[src/rtl/sine_envelope_shaper.sv]
// ADSR amplitude envelope applied to a mid-scale-biased 10-bit sample stream via a serial shift-add multiplier.
// Optional build macro ENV_EXP_RELEASE_EN selects an exponential-like release tail instead of the linear step.
module sine_envelope_shaper #(
    parameter int TICK_DIV     = 1024,
    parameter int ATTACK_STEP  = 4,
    parameter int DECAY_STEP   = 1,
    parameter int SUSTAIN_LVL  = 160,
    parameter int RELEASE_STEP = 2
) (
    input  logic       clk,
    input  logic       rst,
    input  logic       gate,
    input  logic [9:0] sample_in,
    input  logic       sample_valid,
    output logic [9:0] sample_out,
    output logic       sample_out_valid,
    output logic [7:0] env_level,
    output logic [2:0] env_state,
    output logic       busy
);

    localparam int CW = (TICK_DIV > 2) ? $clog2(TICK_DIV) : 1;
    localparam logic [CW-1:0] TICK_LAST = CW'(TICK_DIV - 1);

    typedef enum logic [2:0] {
        ST_IDLE    = 3'd0,
        ST_ATTACK  = 3'd1,
        ST_DECAY   = 3'd2,
        ST_SUSTAIN = 3'd3,
        ST_RELEASE = 3'd4
    } state_t;

    logic [CW-1:0] r_tick_cnt;
    logic          w_tick;
    logic          r_gate_q;
    logic          w_rise;
    logic          w_fall;
    state_t        r_state;
    state_t        w_state_next;
    logic [7:0]    r_env;
    logic [7:0]    w_env_next;
    logic [8:0]    w_att_sum;
    logic [8:0]    w_dec_diff;
    logic [8:0]    w_rel_dec;
    logic [8:0]    w_rel_diff;

    assign w_tick = (r_tick_cnt == TICK_LAST);
    assign w_rise = gate & ~r_gate_q;
    assign w_fall = ~gate & r_gate_q;

    always_ff @(posedge clk or posedge rst) begin
        if (rst) begin
            r_tick_cnt <= '0;
            r_gate_q   <= 1'b0;
        end else begin
            r_tick_cnt <= w_tick ? '0 : r_tick_cnt + 1'b1;
            r_gate_q   <= gate;
        end
    end

    // 9-bit step arithmetic: bit 8 flags overflow past 255 or underflow below 0.
    assign w_att_sum  = {1'b0, r_env} + 9'(ATTACK_STEP);
    assign w_dec_diff = {1'b0, r_env} - 9'(DECAY_STEP);
`ifdef ENV_EXP_RELEASE_EN
    assign w_rel_dec  = {5'd0, r_env[7:4]} + 9'd1;
`else
    assign w_rel_dec  = 9'(RELEASE_STEP);
`endif
    assign w_rel_diff = {1'b0, r_env} - w_rel_dec;

    always_ff @(posedge clk or posedge rst) begin
        if (rst) begin
            r_state <= ST_IDLE;
            r_env   <= '0;
        end else begin
            r_state <= w_state_next;
            r_env   <= w_env_next;
        end
    end

    always_comb begin
        w_state_next = r_state;
        w_env_next   = r_env;
        if (w_rise) begin
            w_state_next = ST_ATTACK;
        end else if (w_fall) begin
            if (r_state == ST_ATTACK || r_state == ST_DECAY || r_state == ST_SUSTAIN)
                w_state_next = ST_RELEASE;
        end else if (w_tick) begin
            case (r_state)
                ST_IDLE: w_env_next = '0;
                ST_ATTACK: begin
                    if (w_att_sum >= 9'd255) begin
                        w_env_next   = 8'd255;
                        w_state_next = ST_DECAY;
                    end else begin
                        w_env_next = w_att_sum[7:0];
                    end
                end
                ST_DECAY: begin
                    if (w_dec_diff[8] || (w_dec_diff <= 9'(SUSTAIN_LVL))) begin
                        w_env_next   = 8'(SUSTAIN_LVL);
                        w_state_next = ST_SUSTAIN;
                    end else begin
                        w_env_next = w_dec_diff[7:0];
                    end
                end
                ST_RELEASE: begin
                    if (w_rel_diff[8] || (w_rel_diff == 9'd0)) begin
                        w_env_next   = '0;
                        w_state_next = ST_IDLE;
                    end else begin
                        w_env_next = w_rel_diff[7:0];
                    end
                end
                default: ;
            endcase
        end
    end

    logic               r_busy;
    logic [3:0]         r_cnt;
    logic signed [18:0] r_acc;
    logic signed [18:0] r_mcand;
    logic [7:0]         r_mplier;
    logic [9:0]         r_result;
    logic [9:0]         r_sample_out;
    logic               r_out_valid;
    logic signed [10:0] w_s;
    logic signed [18:0] w_addend;
    logic signed [18:0] w_scaled;
    logic signed [19:0] w_sum;
    logic [9:0]         w_clamped;

    assign w_s      = $signed({1'b0, sample_in} - 11'd512);
    assign w_addend = r_mplier[0] ? r_mcand : 19'sd0;
    assign w_scaled = r_acc >>> 8;
    assign w_sum    = {w_scaled[18], w_scaled} + 20'sd512;

    always_comb begin
        w_clamped = w_sum[9:0];
        if (w_sum[19])
            w_clamped = 10'd0;
        else if (w_sum > 20'sd1023)
            w_clamped = 10'd1023;
    end

    // Cycles 0..7 accumulate one envelope bit each, 8 rescales, 9 publishes.
    always_ff @(posedge clk or posedge rst) begin
        if (rst) begin
            r_busy       <= 1'b0;
            r_cnt        <= '0;
            r_acc        <= '0;
            r_mcand      <= '0;
            r_mplier     <= '0;
            r_result     <= 10'd512;
            r_sample_out <= 10'd512;
            r_out_valid  <= 1'b0;
        end else begin
            r_out_valid <= 1'b0;
            if (!r_busy) begin
                if (sample_valid) begin
                    r_busy   <= 1'b1;
                    r_cnt    <= '0;
                    r_acc    <= '0;
                    r_mcand  <= {{8{w_s[10]}}, w_s};
                    r_mplier <= r_env;
                end
            end else begin
                r_cnt <= r_cnt + 4'd1;
                if (r_cnt < 4'd8) begin
                    r_acc    <= r_acc + w_addend;
                    r_mcand  <= r_mcand <<< 1;
                    r_mplier <= r_mplier >> 1;
                end else if (r_cnt == 4'd8) begin
                    r_result <= w_clamped;
                end else begin
                    r_sample_out <= r_result;
                    r_out_valid  <= 1'b1;
                    r_busy       <= 1'b0;
                end
            end
        end
    end

    assign sample_out       = r_sample_out;
    assign sample_out_valid = r_out_valid;
    assign env_level        = r_env;
    assign env_state        = r_state;
    assign busy             = r_busy;

endmodule

[config.mk]
export PLATFORM = ihp-sg13g2
export DESIGN_NAME = sine_envelope_shaper
export DESIGN_NICKNAME = d
export VERILOG_FILES = /design/src/rtl/sine_envelope_shaper.sv
export SDC_FILE = /design/constraint.sdc
export NUM_CORES = 1
export LEC_CHECK = 0
export ABC_AREA = 0
export ABC_CLOCK_PERIOD_IN_PS = 5200
export BUFFER_PORTS_ARGS = -buffer_cell sg13g2_buf_4
export CAP_MARGIN = 20
export CORE_ASPECT_RATIO = 0.7
export CORE_MARGIN = 20
export CORE_UTILIZATION = 65
export CTS_BUF_LIST = sg13g2_buf_8
export CTS_CLUSTER_SIZE = 7
export DETAILED_ROUTE_END_ITERATION = 10
export PLACE_DENSITY = 0.87
export SKIP_CTS_REPAIR_TIMING = 1
export SLEW_MARGIN = 40
export SYNTH_ARGS = -nofsm -noshare
export SYNTH_HDL_FRONTEND = slang
export SYNTH_SLANG_ARGS = --single-unit
[constraint.sdc]
create_clock -name clk -period 5.2 [get_ports clk]
set_input_delay 1.04 -clock clk [delete_from_list [all_inputs] [get_ports clk]]
set_output_delay 1.04 -clock clk [all_outputs]
set_load 0.01 [all_outputs]
==> results of run 1 <==
## through the flow
| step | util, % | total power [W] | hold WS, ns | cell area (um2) |
|---|---|---|---|---|
| detailed placement | 70.70 | 0.002509 | 0.2745 | 10940 |
| global placement | 70.70 | 0.002433 | 0.2694 | 10940 |
| floorplan | - | 0.002280 | 0.2549 | 10540 |
| global route | 73.36 | 0.003092 | 0.3010 | 11360 |
| finish | 73.36 | 0.002936 | 0.2813 | 11360 |
| CTS | 73.36 | 0.002924 | 0.2860 | 11360 |
## layer usage
layer	global-route usage (%)	vias up	share of wire, %
Metal3	16.70	220	48
Metal2	21.85	2357	48
Metal5	0	-	0.051
Metal1	-	2657	-
Metal4	0.1428	4	4.7
## logic make-up after synthesis
logic type | synth area share (%)
and+or+nand+nor | 20.03
DFF | 43.70
muxes | 3.788
buffers and inverters | 7.886
xor gates and xnor gates | 3.995
AOI/OAI and AO/OA | 20.61
## layout make-up
| class | instances | area (um2) |
|---|---|---|
| clock buffer | 17 | 401.0 |
| clock inverter | 2 | 10.89 |
| multi-input combinational | 526 | 5102 |
| inverter | 31 | 170.6 |
| fill | 665 | 4124 |
| timing repair buffer | 111 | 1067 |
| sequential | 94 | 4605 |
## registers in the layout, summed over array words and instances (netlist names), 3 cells and up
signal      count
r_mcand        19
r_tick_cnt     10
env_level       8
r_mplier        8
sample_out     10
r_result       10
r_acc          19
env_state       3
r_cnt           4
## tightest hold or removal path: stages, from the launching register on
cell and delay (ns):
dfrbpq_1 0.18, nand2_1 0.03, o21ai_1 0.04
## report_power, final
part | internal, W | switching (W)
clock | 0.000239 | 0.000170
combinational | 0.000431 | 0.000601
sequential | 0.00133 | 0.000170
## cell usage in the layout, fill, tap and decap left out, types with 21 or more instances in the layout
cell      instances
dfrbpq_1         94
nand3_1          31
nand2_1          81
buf_1            75
mux2_1           22
and2_1           21
o21ai_1         119
buf_4            36
inv_1            32
nor2_1           51
a21oi_1          68
## how the worst max path moves through the flow
| stage | from | end | slack (ns) | cells past startpoint |
|---|---|---|---|---|
| CTS | r_mplier[0] | r_acc[18] | 2.90 | 15 |
| detailed placement | rst | r_tick_cnt[3] | 2.75 | 7 |
| global route | r_mplier[0] | r_acc[18] | 2.71 | 15 |
| floorplan | rst | busy | 2.33 | 1 |
| finish | r_mplier[0] | r_acc[18] | 2.82 | 15 |
| global placement | rst | r_tick_cnt[3] | 2.81 | 7 |
==> flow_metrics.tcl, run 1 <==
set metrics [dict create \
    via_per_inst 6.707 \
    peakVddDrop_v 0.006833 \
    ys.flop_type "dfrbpq_1" \
    synth_top_area_cell "dfrbpq_1" \
    rsz0062_at_grt "no" \
    synth_top_area_share_pct 43.70 \
    place_hpwl_mm 15.45 \
    cts.clk_slew.worst_paths_ns 0.03 \
    metal2Wirelength_mm 9.333 \
    synth_nets 737 \
    cp_cell_sequence "buf_1, buf_1, buf_1, o21ai_1, nand3_1, and3_1, nor4_1, a22oi_1, a21oi_2, nor3_2, o21ai_1, a221oi_1, xor2_1, a22oi_1, o21ai_1" \
    r2r-end "r_acc[18]" \
    skew_ns 0.004234 \
    end_kind "flip-flop" \
    fin_setup_tns_ns 0 \
    status "finished with violations" \
    dieWidth_um 192.2 \
    relSlewSlack_pct 74.22 \
    antenna_found_initial 0 \
    cts_buffers 17 \
    yosys-top-cells-count "119 x o21ai_1, 94 x dfrbpq_1, 81 x nand2_1" \
    synth.area.top_cells "dfrbpq_1 44%, o21ai_1 10%, a21oi_1 5.9%" \
    failed_checks "max-fanout violations" \
    syn2layout_area_growth_pct 7.765 \
    final_cells 781 \
    setup_viol 0 \
    timing_worst_slew_pin_value_ns 0.6465 \
    yosys_register_bits 94 \
    cts-root-buf "buf_8" \
    gp_congestion 0.5062 \
    n_antenna_cell 0 \
    nNetsFinal 795 \
    drtIter0Drc 442 \
    critPathMaxStageDelay_ns 0.24 \
    min_path_cells 2 \
    syn_area_um2 10540 \
    start_util_pct 68.07 \
    crit_family "compound AO/OA/AOI/OAI gates" \
    ys_seq_area_share_pct 43.70 \
    htree_levels 4 \
    min_to "r_result[8]" \
    dp_slack_ns 2.750 \
    dp_cells 762 \
    worstPathRequired_ns 5.30 \
    grt_pass1_wl_mm 32.07 \
    wl_metal4_um 925 \
    critPathLaunchType "flip-flop" \
    grt_max_degree 17 \
    finalWorstPathRequiredPeriod_ns 2.380 \
    powerDensity_nw_per_um2 258.6 \
    fin_crit_sh_pct 45.77 \
    die_area_um2 28160 \
    critPathMaxFanout 8 \
    route.metal3.wl_mm 9.356 \
    overflow 0 \
    critPathArrivalTime_ns 2.48 \
    fp.coreArea_um2 15480 \
    drv_fanout 1 \
    yosysMostFrequentCell "o21ai_1" \
    num_tap_cells 0 \
    synthCells 723 \
    hold_viol_final 0 \
    tritoncts "built" \
    pin_count 37 \
    vias 5238 \
    crit_type "flip-flop to flip-flop" \
    r2r_slack_ns 2.82 \
    max_freq_ghz 0.4201 \
    maxSlewViolCount 0 \
    postSynthAreaPerCell_um2 14.58 \
    wl_per_cell_um 25.13 \
    rows 27 \
    grt_pass1_vias 5209 \
    grt_use_total_pct 9.543 \
    drive_gt1_share_pct 7.554 \
    hold_start "r_result[8]" \
    cp_num_buf_inv 3 \
    crit-reg2reg-launch "r_mplier[0]" \
    dr.pass1.iters 4 \
    wl_mm 19.63 \
    reg2regPathDepth 15 \
    die_h_um 146.5 \
    slowest_stage "a22oi_1" \
    clk_path_buf_depth 2 \
    final_antenna_net_count 0 \
    io_buffers 36 \
    hp-class "flip-flop to flip-flop" \
    ys_warn_count 1 \
    ys_types 34 \
    cap_violations 0 \
    drcViolationCount 0 \
    power_leakage_nw 333.4 \
    fin_ws_ns 2.820 \
    clkLatencyLatePin_ns 0.23 \
    cts.sinks 94 \
]
No activity file was read; power rests on OpenSTA's default activity.
==> run 2, diff against run 1 <==
Settings changed: ABC_CLOCK_PERIOD_IN_PS 5200 to 2100, CORE_UTILIZATION 65 to 56, PLACE_DENSITY 0.87 to 0.79.
Clock period 5.2 ns to 2.1 ns, I/O delays scaled along.
==> flow_metrics.tcl, run 2 (synthesis results as in run 1) <==
set metrics [dict create \
    final_common_cell "o21ai_1" \
    overflow 0 \
    die_h_um 154.8 \
    antenna_found_initial 0 \
    failed_checks "max-fanout violations" \
    vias 5272 \
    drtIter0Drc 271 \
    dr.pass1.iters 4 \
    cts.sinks 94 \
    finalWorstPathRequiredPeriod_ns 2.004 \
    tritoncts "built" \
    maxSlewViolCount 0 \
    critPathArrivalTime_ns 2.11 \
    clk_path_buf_depth 2 \
    post-route-util_pct 63.80 \
    reg_top3 "r_acc x19, r_mcand x19" \
    n_antenna_cell 0 \
    relSlewSlack_pct 83.59 \
    fin_crit_sh_pct 95.43 \
    rows 29 \
    cp_cell_sequence "buf_1, nor2b_1, a22oi_1, nor2b_1, a21o_1, a22oi_1, buf_1, a21oi_2, nor3_2, o21ai_1, a221oi_1, xor2_1, a22oi_1, o21ai_1" \
    crit_type "flip-flop to flip-flop" \
    critPathMaxFanout 7 \
    fp.coreArea_um2 17940 \
    powerDensity_nw_per_um2 634.8 \
    fill_cells 900 \
    nNetsFinal 803 \
    grt_use_total_pct 8.473 \
    cts_buffers 17 \
    place_hpwl_mm 15.08 \
    grt_pass1_vias 5277 \
    layout_common_cells "119 x o21ai_1, 94 x dfrbpq_1, 81 x nand2_1" \
    die_area_um2 31570 \
    critPathMaxStageDelay_ns 0.27 \
    cts.clk_slew.worst_paths_ns 0.03 \
    end_kind "flip-flop" \
    wl_mm 19.49 \
    start_util_pct 58.73 \
    fin_setup_tns_ns 0 \
    drive_gt1_share_pct 8.745 \
    crit_family "compound AO/OA/AOI/OAI gates" \
    gp_congestion 0.4946 \
    dieWidth_um 204.0 \
    clkLatencyLatePin_ns 0.23 \
    hold_viol_final 0 \
    drcViolationCount 0 \
    hp-class "flip-flop to flip-flop" \
    worstPathRequired_ns 2.20 \
    pin_count 37 \
    max_freq_ghz 0.4990 \
    cap_violations 0 \
    cts-root-buf "buf_8" \
    grt_pass1_wl_mm 32.27 \
    syn2layout_area_growth_pct 8.626 \
    final_antenna_net_count 0 \
    power_leakage_nw 475.3 \
    io_buffers 36 \
    htree_levels 4 \
    slowest_stage "dfrbpq_1" \
    wl_per_cell_um 24.71 \
    timing_worst_slew_pin_value_ns 0.4115 \
    setup_viol 0 \
    drv_fanout 1 \
    skew_ns 0.004723 \
    timing.critical_path.mode_cell "a22oi_1" \
    status "finished with violations" \
    grt_max_degree 17 \
    critPathLaunchType "flip-flop" \
    cp_num_buf_inv 2 \
    num_tap_cells 0 \
    peakVddDrop_v 0.008874 \
    via_per_inst 6.682 \
    rsz0062_at_grt "no" \
]
-- run 2: metal layers --
| metal | global-route usage [%] | wire length, um |
|---|---|---|
| Metal2 | 19.97 | 9382 |
| Metal3 | 14.49 | 9300 |
| Metal4 | 0.07092 | 783 |
| Metal5 | 0 | 27 |
-- run 2: worst min-delay path: stages (launching register included) --
cell and delay [ns]:
dfrbpq_1 0.18, nand2_1 0.03, o21ai_1 0.04
-- run 2: final cells by class --
type	count	area, um2	share of cell area [%]
Clock buffer	17	401.0	3.503
Sequential cell	94	4605	40.23
Multi-Input combinational cell	526	5102	44.57
Timing Repair Buffer	119	1156	10.10
Inverter	31	172.4	1.506
Clock inverter	2	10.89	0.09510
-- run 2: report_power, final --
| part | switching (W) | internal, W | total [W] |
|---|---|---|---|
| combinational | 0.00145 | 0.00109 | 0.00254 |
| sequential | 0.000419 | 0.00328 | 0.00370 |
| clock | 0.000436 | 0.000592 | 0.00103 |
-- run 2: through the flow --
stage | setup WS (ns) | instance area [um2] | hold WS, ns | total power [W] | instances
finish | 0.09588 | 11450 | 0.2817 | 0.007267 | 789
global placement | 0.1743 | 10980 | 0.2687 | 0.006049 | 765
floorplan | 0.2720 | 10540 | 0.2549 | 0.005639 | 723
CTS | 0.07003 | 11390 | 0.2691 | 0.007245 | 784
detailed placement | 0.06995 | 10980 | 0.2782 | 0.006198 | 765
global route | 0.003954 | 11450 | 0.2489 | 0.007673 | 789
-- run 2: final timing paths --
kind	from	to	slack, ns	depth (start not counted)
hold / removal	r_result[1]	r_result[1]	0.28	2
setup reg to reg	r_mplier[0]	r_acc[18]	0.1	14
min in group asynchronous	rst	r_acc[4]	0.47	2
hold reg to reg	r_result[1]	r_result[1]	0.28	2
setup / recovery	r_mplier[0]	r_acc[18]	0.1	14
max in group asynchronous	rst	sample_out[7]	1.02	5
==> run 3, diff against run 2 <==
Settings changed: CORE_ASPECT_RATIO 0.7 to unset, CORE_UTILIZATION 56 to 55, CTS_BUF_LIST sg13g2_buf_8 to sg13g2_buf_4 sg13g2_buf_8 sg13g2_buf_16, PLACE_DENSITY 0.79 to 0.9.
==> flow_metrics.tcl, run 3 (synthesis results as in run 1) <==
set metrics [dict create \
    drive_gt1_share_pct 8.186 \
    min_path_cells 1 \
    relSlewSlack_pct 85.86 \
    htree_levels 4 \
    n_antenna_cell 0 \
    path_depth 14 \
    wl_mm 19.73 \
    end_kind "flip-flop" \
    min_to "r_gate_q" \
    power_w 0.007932 \
    grt_max_degree 17 \
    fp.coreArea_um2 18290 \
    drcViolationCount 0 \
    critPathArrivalTime_ns 2.40 \
    power_leakage_nw 492.1 \
    io_buffers 36 \
    hold_viol_final 0 \
    failed_checks "max-fanout violations" \
    powerDensity_nw_per_um2 671.3 \
    num_tap_cells 0 \
    maxSlewViolCount 0 \
    reg_top3 "r_acc x19, r_mcand x19" \
    drv_fanout 1 \
    cts-root-buf "buf_4" \
    crit_family "simple AND/OR/NAND/NOR gates" \
    setup_viol 0 \
    cts.clk_slew.worst_paths_ns 0.04 \
    r2r-end "r_acc[15]" \
    cp_num_buf_inv 3 \
    critPathMaxFanout 8 \
    grt_pass1_vias 5085 \
    start_util_pct 57.62 \
    nNetsFinal 808 \
    place_hpwl_mm 14.93 \
    cts_buffers 17 \
    fin_crit_sh_pct 97.87 \
    rows 35 \
    pin_count 37 \
    worstPathRequired_ns 2.45 \
    final_common_cell "o21ai_1" \
    dp_cells 768 \
    hold_start "gate" \
    timing_worst_slew_pin_value_ns 0.3546 \
    grt_pass1_wl_mm 31.20 \
    tritoncts "built" \
    vias 5411 \
    hp-class "input pin to flip-flop" \
    drtIter0Drc 484 \
    final_cells 794 \
    final_antenna_net_count 0 \
    via_per_inst 6.815 \
    die_h_um 178.4 \
    cp_cell_sequence "buf_1, nand4_1, and3_1, nor4_1, a22oi_1, buf_1, buf_1, nand2_1, nand2_1, and3_1, o21ai_1, nand3_1, nand2_1, mux2_1" \
    status "finished with violations" \
    layout_common_cells "119 x o21ai_1, 94 x dfrbpq_1, 85 x buf_1" \
    cts.sinks 94 \
    reg2regPathDepth 14 \
    overflow 0 \
    clk_path_buf_depth 2 \
    die_area_um2 31830 \
    critPathMaxStageDelay_ns 0.28 \
    dr.pass1.iters 4 \
    finalWorstPathRequiredPeriod_ns 2.055 \
    r2r_slack_ns 0.04 \
    slowest_stage "dfrbpq_1" \
    rsz0062_at_grt "yes" \
    cap_violations 0 \
    critPathLaunchType "flip-flop" \
    antenna_found_initial 0 \
    skew_ns 0.01434 \
    crit-reg2reg-launch "r_mplier[0]" \
    syn2layout_area_growth_pct 12.12 \
    peakVddDrop_v 0.007550 \
    grt_use_total_pct 8.353 \
    crit_type "flip-flop to flip-flop" \
    dieWidth_um 178.4 \
    gp_congestion 0.5104 \
    clkLatencyLatePin_ns 0.47 \
    wl_per_cell_um 24.85 \
    max_freq_ghz 0.4866 \
]
## run 3: cell count changes in the layout (fill, tap and decap cells not counted), moves of 2 or more
cell	previous run	this run
buf_1	74	85
buf_16	0	16
buf_2	8	2
buf_4	36	38
buf_8	18	0
## run 3: worst reg2reg max path, stage delays in order (launching register included)
cell      delay, ns
dfrbpq_1       0.28
buf_1          0.21
nand4_1        0.15
and3_1         0.13
nor4_1         0.16
a22oi_1        0.21
buf_1          0.11
buf_1          0.09
nand2_1        0.05
nand2_1        0.06
and3_1         0.10
o21ai_1        0.13
nand3_1        0.12
nand2_1        0.06
mux2_1         0.10
## run 3: area by class of cell
cell class	count	area, um2
Multi-Input combinational cell	526	5115
Sequential cell	94	4605
Clock buffer	17	740.3
Fill cell	860	6474
Inverter	31	172.4
Timing Repair Buffer	124	1172
Clock inverter	2	10.89
## run 3: worst max-delay path by stage
| stage | slack (ns) | start | to |
|---|---|---|---|
| 6_report | 0.04 | r_mplier[0] | r_acc[15] |
| 5_1_grt | -0.002 | r_mcand[8] | r_acc[18] |
| 4_1_cts | 0.06 | r_acc[7] | r_acc[18] |
| 3_5_place_dp | 0.06 | r_acc[7] | r_acc[18] |
| 3_3_place_gp | 0.19 | r_acc[7] | r_acc[18] |
| 2_1_floorplan | 0.27 | r_mcand[8] | r_acc[18] |
## run 3: where the power goes
group	total (W)	internal [W]	switching, W
clock	0.00170	0.00117	0.000532
combinational	0.00253	0.00108	0.00145
sequential	0.00370	0.00328	0.000427
## run 3: routing by layer
metal | wire length [um] | vias to the layer above | part of all wire [%] | GRT usage, %
Metal1 | - | 2685 | - | -
Metal3 | 7760 | 291 | 39 | 11.61
Metal2 | 10530 | 2435 | 53 | 22.48
Metal4 | 1442 | 0 | 7.3 | 0.6872
Metal5 | 0 | - | 0 | 0
## run 3: metrics by stage
| step | setup slack [ns] | area (um2) | setup TNS (ns) | hold slack [ns] | util (%) |
|---|---|---|---|---|---|
| 2_1_floorplan | 0.2720 | 10540 | 0 | 0.2549 | - |
| 3_3_place_gp | 0.1886 | 10990 | 0 | 0.2689 | 60.10 |
| 3_5_place_dp | 0.06423 | 10990 | 0 | 0.2661 | 60.10 |
| 4_1_cts | 0.06414 | 11740 | 0 | 0.03955 | 64.21 |
| 5_1_grt | -0.002065 | 11820 | -0.002065 | 0.04226 | 64.60 |
| 6_report | 0.04476 | 11820 | 0 | 0.05811 | 64.60 |
